==> config.mk <==
export PLATFORM = asap7
export DESIGN_NAME = counter_sequencer_4bit
export DESIGN_NICKNAME = d
export VERILOG_FILES = /design/src/rtl/counter_seq_pkg.sv /design/src/rtl/counter_core_4bit.sv /design/src/rtl/counter_sequencer_4bit.sv
export SDC_FILE = /design/constraint.sdc
export NUM_CORES = 1
export LEC_CHECK = 0
export ABC_AREA = 1
export BUFFER_PORTS_ARGS = -buffer_cell BUFx4_ASAP7_75t_R
export CAP_MARGIN = 10
export CELL_PAD_IN_SITES_DETAIL_PLACEMENT = 0
export CELL_PAD_IN_SITES_GLOBAL_PLACEMENT = 1
export CORE_MARGIN = 1.5
export CORE_UTILIZATION = 45
export CORNER = BC
export CTS_CLUSTER_DIAMETER = 5
export DETAILED_ROUTE_END_ITERATION = 6
export PLACE_DENSITY_LB_ADDON = 0.05
export SLEW_MARGIN = 10
export SYNTH_ARGS = -nofsm -noshare
export SYNTH_HDL_FRONTEND = slang
export SYNTH_SLANG_ARGS = --single-unit
==> constraint.sdc <==
# times in ps, capacitances in fF
create_clock -name clk -period 290 [get_ports clk]
set_clock_uncertainty 20 [all_clocks]
set_input_delay 14.5 -clock clk [delete_from_list [all_inputs] [get_ports clk]]
set_output_delay 14.5 -clock clk [all_outputs]
set_load 1 [all_outputs]
==> src/rtl/counter_seq_pkg.sv <==
// rtl/counter_seq_pkg.sv - shared widths, direction encodings and FSM states for the counter sequencer
package counter_seq_pkg;

   localparam int WIDTH    = 4;
   localparam int ROUNDS_W = 4;

   localparam logic DIR_UP   = 1'b0;
   localparam logic DIR_DOWN = 1'b1;

   typedef enum logic [1:0] {
      ST_IDLE = 2'd0,
      ST_LOAD = 2'd1,
      ST_RUN  = 2'd2,
      ST_DONE = 2'd3
   } state_t;

endpackage

==> src/rtl/counter_core_4bit.sv <==
// rtl/counter_core_4bit.sv - loadable up/down counter, load has priority over enable
module counter_core_4bit
   import counter_seq_pkg::*;
#(
   parameter int CW = WIDTH
) (
   input  logic          clk,
   input  logic          rst,
   input  logic          en,
   input  logic          ld,
   input  logic          dir,
   input  logic [CW-1:0] ld_val,
   output logic [CW-1:0] count
);

   localparam logic [CW-1:0] ONE = {{(CW-1){1'b0}}, 1'b1};

   // Natural modulo-2^CW wrap in both directions.
   always_ff @(posedge clk or posedge rst) begin
      if (rst) begin
         count <= '0;
      end else if (ld) begin
         count <= ld_val;
      end else if (en) begin
         count <= (dir == DIR_DOWN) ? (count - ONE) : (count + ONE);
      end
   end

endmodule

==> src/rtl/counter_sequencer_4bit.sv <==
// rtl/counter_sequencer_4bit.sv - sequences the loadable counter through a programmed multi-pass run
module counter_sequencer_4bit
   import counter_seq_pkg::*;
#(
   parameter int WIDTH    = counter_seq_pkg::WIDTH,
   parameter int ROUNDS_W = counter_seq_pkg::ROUNDS_W
) (
   input  logic                clk,
   input  logic                rst,
   input  logic                start,
   input  logic                stop,
   input  logic                cfg_dir,
   input  logic [WIDTH-1:0]    cfg_load,
   input  logic [WIDTH-1:0]    cfg_term,
   input  logic [ROUNDS_W-1:0] cfg_rounds,
   output logic [WIDTH-1:0]    count,
   output logic                busy,
   output logic                tc_pulse,
   output logic                done,
   output logic [ROUNDS_W-1:0] round_cnt
);

   localparam logic [ROUNDS_W-1:0] ONE_R = {{(ROUNDS_W-1){1'b0}}, 1'b1};

   state_t state, state_nx;

   logic                dir_sh;
   logic [WIDTH-1:0]    load_sh;
   logic [WIDTH-1:0]    term_sh;
   logic [ROUNDS_W-1:0] rounds_sh;

   logic                capture;
   logic                core_en;
   logic                core_ld;
   logic                tc_nx;
   logic [ROUNDS_W-1:0] round_nx;
   logic                at_term;
   logic                last_pass;

   assign at_term   = (count == term_sh);
   assign last_pass = (rounds_sh != '0) && ((round_cnt + ONE_R) == rounds_sh);

   always_comb begin
      state_nx = state;
      capture  = 1'b0;
      core_en  = 1'b0;
      core_ld  = 1'b0;
      tc_nx    = 1'b0;
      round_nx = round_cnt;
      unique case (state)
         ST_IDLE: begin
            if (start && !stop) begin
               capture  = 1'b1;
               state_nx = ST_LOAD;
            end
         end
         ST_LOAD: begin
            if (stop) begin
               state_nx = ST_IDLE;
            end else begin
               core_ld  = 1'b1;
               round_nx = '0;
               state_nx = ST_RUN;
            end
         end
         ST_RUN: begin
            if (stop) begin
               state_nx = ST_IDLE;
            end else if (!at_term) begin
               core_en = 1'b1;
            end else begin
               // Pass boundary: round_cnt wraps naturally in continuous mode.
               tc_nx    = 1'b1;
               round_nx = round_cnt + ONE_R;
               if (last_pass) begin
                  state_nx = ST_DONE;
               end else begin
                  core_ld = 1'b1;
               end
            end
         end
         ST_DONE: begin
            state_nx = ST_IDLE;
         end
         default: begin
            state_nx = ST_IDLE;
         end
      endcase
   end

   always_ff @(posedge clk or posedge rst) begin
      if (rst) begin
         state     <= ST_IDLE;
         round_cnt <= '0;
         busy      <= 1'b0;
         tc_pulse  <= 1'b0;
         done      <= 1'b0;
      end else begin
         state     <= state_nx;
         round_cnt <= round_nx;
         busy      <= (state_nx == ST_LOAD) || (state_nx == ST_RUN);
         tc_pulse  <= tc_nx;
         done      <= (state_nx == ST_DONE);
      end
   end

   // Configuration is frozen at launch so a run ignores later cfg changes.
   always_ff @(posedge clk or posedge rst) begin
      if (rst) begin
         dir_sh    <= DIR_UP;
         load_sh   <= '0;
         term_sh   <= '0;
         rounds_sh <= '0;
      end else if (capture) begin
         dir_sh    <= cfg_dir;
         load_sh   <= cfg_load;
         term_sh   <= cfg_term;
         rounds_sh <= cfg_rounds;
      end
   end

   counter_core_4bit #(
      .CW (WIDTH)
   ) u_core (
      .clk    (clk),
      .rst    (rst),
      .en     (core_en),
      .ld     (core_ld),
      .dir    (dir_sh),
      .ld_val (load_sh),
      .count  (count)
   );

endmodule

### Word level (Yosys, flattened, before mapping)

Cells that the tools add are included.

* latch bits: 0
* input bits: 17
* memories kept: 0
* output and inout port bits: 11
* flip-flop bits (word level): 26
* ROM bits: 0
* bits in writable memories: 0

* reductions and logical operators: 9
* add/subtract/negate cells: 3
* multiplexer cells: 26
* multipliers: 0
* shifts and indexed selects: 0
* bitwise gates (word level): 0
* equal/unequal tests: 11
* divide/modulo/power cells: 0
* $lt $le $gt $ge: 0

Operators with widths (count)
* two-way mux 4 bit: 6
* two-way mux 1 bit: 12
* two-way mux 2 bit: 5
* adder 4 x 1 -> 4 bit (second input constant): 2
* == test 2 bit (second input constant): 4
* == test 4 bit: 2
* case mux 2 bit (4 select lines): 1
* case mux 4 bit (2 select lines): 1
* != test 2 bit (second input constant): 3
* == test 2 x 1 -> 1 bit (second input constant): 2
* AND reduction 4 bit: 1
* nonzero test 2 bit: 2
* nonzero test 4 bit: 1
* subtractor 4 x 1 -> 4 bit (second input constant): 1
* logical AND 1 bit: 2
* zero test 2 bit: 1
* case mux 1 bit (2 select lines): 1
* zero test 1 bit: 1
* logical OR 1 bit: 1

### Longest topological paths before layout

* word-level depth: 9
* gate-level depth with buffers: 12

### Modules after synthesis

From an unflattened synthesis, not the netlist that was laid out.

* cell total of the unflattened synthesis: 195
* area total of the unflattened synthesis: 26.346 µm²

Modules (own cells, without submodules)
* counter_sequencer_4bit: cells an instance 157, times used 1, area each 21.389 µm²
* counter_core_4bit: cells an instance 38, times used 1, area each 4.957 µm²

### Worst setup path before layout

No wires, ideal clock.

* kind: reg2reg
* start: register u_core.count[1]
* end: register u_core.count[1]
* library setup time: 15.0 ps
* path buffers: 1
* clock period less this slack: 226.4 ps
* arrival time: 191.4 ps
* cell stages (with the launch flop): 10
* path slack: 63.6 ps
* cells stage by stage: DFFASRHQNx1 > XNOR2x2 > NAND2x1 > OR3x1 > BUFx2 > INVx2 > OAI21x1 > AOI21x1 > NOR2x1 > OAI21x1

* word-level cells in the longest chain between the ends: 5

RTL lines
* from (decl): line counter_core_4bit.sv:13 `output logic [CW-1:0] count`
* from (signal assigned): line counter_core_4bit.sv:23 `count <= ld_val;`
* from (signal assigned): line counter_core_4bit.sv:25 `count <= (dir == DIR_DOWN) ? (count - ONE) : (count + ONE);`
* parallel branches: the longest is 5 deep, another holds adder 4 x 1 -> 4 bit

Several ways; the timed one is not identified. The select of a mux whose other input is x is not followed.
A chain may end at the register's enable or synchronous reset.

### Final worst setup path

* start: register round_cnt[0]
* end: register u_core.count[3]

* word-level cells in the longest chain between the ends: 8

RTL lines
* from (decl): line counter_sequencer_4bit.sv:20 `output logic [ROUNDS_W-1:0] round_cnt`
* from (signal assigned): line counter_sequencer_4bit.sv:100 `round_cnt <= round_nx;`
* adder 4 x 1 -> 4 bit (*): line counter_sequencer_4bit.sv:41 `assign last_pass = (rounds_sh != '0) && ((round_cnt + ONE_R) == rounds_sh);`
* == test 4 bit (*): line counter_sequencer_4bit.sv:41
* logical AND 1 bit (*): line counter_sequencer_4bit.sv:41
* two-way mux 1 bit (*): line counter_sequencer_4bit.sv:75 `if (last_pass) begin`
* two-way mux 1 bit (*): line counter_sequencer_4bit.sv:69 `end else if (!at_term) begin`
* two-way mux 1 bit (*): line counter_sequencer_4bit.sv:67 `if (stop) begin`
* case mux 1 bit (2 select lines) (*): line counter_sequencer_4bit.sv:50 `unique case (state)`
* two-way mux 4 bit / nonzero test 2 bit (equally long branches)

Mark *: on every way between the ends. The rest lies on a longest branch, timed or not.

==> results <==
- Static timing analysis puts the maximum clock frequency at 3794 MHz.
- The critical path is of the register to register type.
- The I/O pin count is 28.
- The floorplan step set the die width to 10.51 um.
- The clock tree from TritonCTS is done.
- The number of vias after detailed routing is 1,767.
- The root buffer cell is BUFx2_ASAP7_75t_R.
- The arrival time at the worst endpoint is 267 ps.
- The area fraction of the dominant cell type after synthesis is between 30% and 40%.
- The critical path startpoint is round_cnt[0].
- The number of diodes added for antenna fixing is 0.
- STA classifies the critical path startpoint as a register.
- The maximum root-to-sink buffer count is 2.
- The via density per instance is around 5.5.
- The mapped netlist covers 25.37 um2.
- Per report_power, the combinational group accounts for 55.6% of the total.
- In this run the number of H-tree levels came out at 1.
- The most critical setup path has its endpoint at u_core.count[3].
- The number of buffers inserted during clock tree synthesis is 3.
- The overflow left after global routing is 0.
- Global routing consumed, over all layers together, under 10% of the routing resources.
- Clock-pin slew was measured on the worst setup and hold paths at 31 ps.
- For the pin with the worst max-slew slack, the measured transition is 157.5 ps.
- The flow ran to the end, but the final reports show violations.
- Sequential elements use 38.85% of the synthesized area.
- The destination of the worst register-to-register timing path is u_core.count[3].
- The part of the total power dissipated in sequential elements is between 30 and 40%.
- The checks that failed: hold timing.
- The largest net degree at the start of global routing is 29.
- The final routed wire length divided by cell count is between 1 and 1.5 um.
- The synthesized netlist contains 27 unique library cells.
- The tightest min-delay check is of the primary input to async pin type.
- Buffers added to address setup during post-CTS repair amount to 0.
- For this run, the leading register cell type out of synthesis is DFFASRHQNx1_ASAP7_75t_R.
- The analysis attributes to net switching a power of between 0.2 and 0.25 mW.
- The number of global-route vias before repair is 1,776.
- The internal power of the cells totals roughly 0.33 mW.
- The cell taking the most area after synthesis is DFFASRHQNx1_ASAP7_75t_R.
- The wire length of the first global-routing pass is roughly 800 um.
- The count of buffers added on input and output ports is 27.
- The number of synthesized register bits is 26.
- The tightest hold path in the finished design has a slack of -2.831 ps.
- The clock network accounts for under 10% of the total power.
- Max-cap violations in this run came to 0.
- The final routed DRC violation total is 0.
- The most instantiated library cell after synthesis is NOR2x1_ASAP7_75t_R.
- The depth of the worst register-to-register path is 9.
- The number of cells in the finished layout apart from fillers is 323.
- The congestion estimate from routability-driven global placement came to 0.5713.
- Summed over all layers, the routed wires come to ~470 um.
- Compared with the post-synthesis result, the final layout area differs by 30.63%.
- The total placed cells including tap cells is 280.
- In this run the standard cell core region covers 54.33 um2.
- The final hold violation count is 13.
- The data required time of the critical path is 294 ps.
- Synthesis produced a netlist whose cell count is 183.
- The number of clock sinks is 26.
- The startpoint of the lowest-slack register-to-register path is round_cnt[0].
- Fill cells in the final layout number 313.
- Summed over all cells, the static leakage comes to 16.76 nW.
- The post-route fraction of the period consumed by the critical path is between 90 and 100%.
- Once the floorplan was initialized, standard cells occupied 46.70% of the core.
- Along the worst path, the maximum fanout reaches 6.
- The fraction of final layout cells sized beyond drive strength 1 is 35.69%.
- The latest clock arrival within the worst-skew pair is about 37 ps.
- Setup repair after global routing left no endpoint under its margin.
- The fraction of power spent switching nets is 40.43%.
- In this run the remaining antenna-violating nets after routing total 0.
- For this block, the initial DRC count from the detailed router was 23.
- Counting instances in the post-synthesis netlist gives the leading cell types as NOR2x1_ASAP7_75t_R (27), DFFASRHQNx1_ASAP7_75t_R (26), INVx1_ASAP7_75t_R (19), AO21x1_ASAP7_75t_R (17), OAI21x1_ASAP7_75t_R (16).
- Row generation in the floorplan step produced 27 rows.
- Yosys attributes the largest share of cell area to DFFASRHQNx1_ASAP7_75t_R (39%), NOR2x1_ASAP7_75t_R (9.3%), OAI21x1_ASAP7_75t_R (7.4%), AO21x1_ASAP7_75t_R (5.9%), NAND2x1_ASAP7_75t_R (4.8%).
- Setup slack on the worst reg-to-reg path comes out at 26 ps.
- The worst-case headroom to the max-slew limit is just over 50%.
- Averaged over all synthesized cells, the footprint is 0.1386 um2.
- The number of endpoints failing setup at the final stage is 0.
- The vertical die dimension is 10.51 um.
- The peak ir drop on the vdd network is 3529 uV.
- The final net count is 289.
- The power per standard cell area is around 17,000 nW/um2.
- In the synthesized netlist the async set-or-reset flop fraction comes to 100.0%.
- The number of warning messages in the yosys log is 1.
- The final critical path time including I/O delays and setup is approximately 260 ps.
- Setup total negative slack on the finished layout was measured at 0 ps.
- The placed wire-length estimate is 368.7 um.
- The type of element capturing the critical path is a register.
- The die covers between 100 and 150 um2.
- The detailed-routing iteration count for the pre-antenna-repair pass is 2.
- The max-slew violation count came to 0.
-- critical path, stage by stage (launching register included) --
cell,delay (ps)
DFFASRHQNx1_ASAP7_75t_R,74
NOR3x1_ASAP7_75t_R,40
NOR2x1_ASAP7_75t_R,17
OAI21x1_ASAP7_75t_R,17
NAND2x2_ASAP7_75t_R,11
NAND2x2_ASAP7_75t_R,12
OAI21x1_ASAP7_75t_R,20
NOR2x2_ASAP7_75t_R,16
INVx3_ASAP7_75t_R,9
OAI21x1_ASAP7_75t_R,10
-- registers in the layout (all words and copies together) (netlist names) --
signal	flops
dir_sh	1
rounds_sh	4
busy	1
tc_pulse	1
round_cnt	4
u_core.count	4
state	2
term_sh	4
load_sh	4
done	1
-- through the flow --
| stage | utilization, % | setup slack, ps | power, mW | instance area [um2] |
|---|---|---|---|---|
| after floorplan | - | 63.63 | 0.4297 | 26.46 |
| after global placement | 55.23 | 42.30 | 0.4705 | 30.01 |
| after detailed placement | 55.23 | 33.74 | 0.4755 | 30.01 |
| after CTS | 61.00 | 28.58 | 0.5496 | 33.14 |
| after global routing | 61.00 | 16.32 | 0.5681 | 33.14 |
| final | 61.00 | 26.46 | 0.5474 | 33.14 |
-- power groups by stage --
stage               clock network [mW]  logic [mW]  registers, mW
floorplan                            0       0.254          0.176
global placement                     0       0.278          0.193
detailed placement                   0       0.282          0.193
CTS                             0.0545       0.305          0.190
global route                    0.0569       0.319          0.193
finish                          0.0536       0.304          0.189
-- cells by family (layout without fill, tap and decap cells) --
family	after synthesis	in the layout	synth area share, %
and+or+nand+nor	64	64	25.98
AOI/OAI and AO/OA	45	45	18.79
buffers and inverters	35	96	8.333
DFF	26	26	38.85
xor gates and xnor gates	11	11	7.069
adders and majority gates	1	1	0.8046
other	1	26	0.1724
-- timing repair --
action,CTS,global route
gates resized for setup,0,0
hold buffers,40,0
hold endpoints to repair,14,0
-- how the worst min path moves through the flow --
stage                            from            to
after detailed placement      cfg_dir        dir_sh
after CTS                         rst    term_sh[2]
after global routing              rst  rounds_sh[3]
after floorplan           cfg_load[0]    load_sh[0]
final                             rst  rounds_sh[3]
after global placement    cfg_load[3]    load_sh[3]
-- routing by layer --
metal / track usage [%] / vias up / routed length, um
M1: - / 717 / -
M2: 11.78 / 977 / 188
M3: 11.69 / 62 / 241
M4: 1.716 / 11 / 29
M5: 1.246 / 0 / 8
M6: 0 / 0 / 0
M7: 0 / - / 0
-- cell type report --
| cell class | instances | area (um2) | area share [%] |
|---|---|---|---|
| multi-input combinational | 121 | 13.36 | 40.30 |
| sequential | 26 | 9.856 | 29.74 |
| timing repair buffer | 68 | 5.759 | 17.38 |
| tap | 54 | 1.575 | 4.751 |
| inverter | 25 | 1.239 | 3.740 |
| tie | 26 | 1.137 | 3.432 |
| clock buffer | 3 | 0.2187 | 0.6599 |
-- layout by cell type (no fill, tap or decap), drive strengths merged --
master | Yosys | layout
NOR2 | 30 | 30
BUF | 10 | 71
XOR2 | 5 | 5
AO32 | 2 | 2
NAND2 | 18 | 18
INV | 25 | 25
AND2 | 2 | 2
DFFASRHQN | 26 | 26
TIEHI | 1 | 26
AND3 | 3 | 3
XNOR2 | 6 | 6
AO21 | 17 | 17
OR2 | 1 | 1
OR3 | 2 | 2
FA | 1 | 1
OAI21 | 16 | 16
AOI21 | 9 | 9
NAND3 | 5 | 5
NOR3 | 3 | 3
AO22 | 1 | 1
Note: power is estimated with default switching activity, not from simulation.
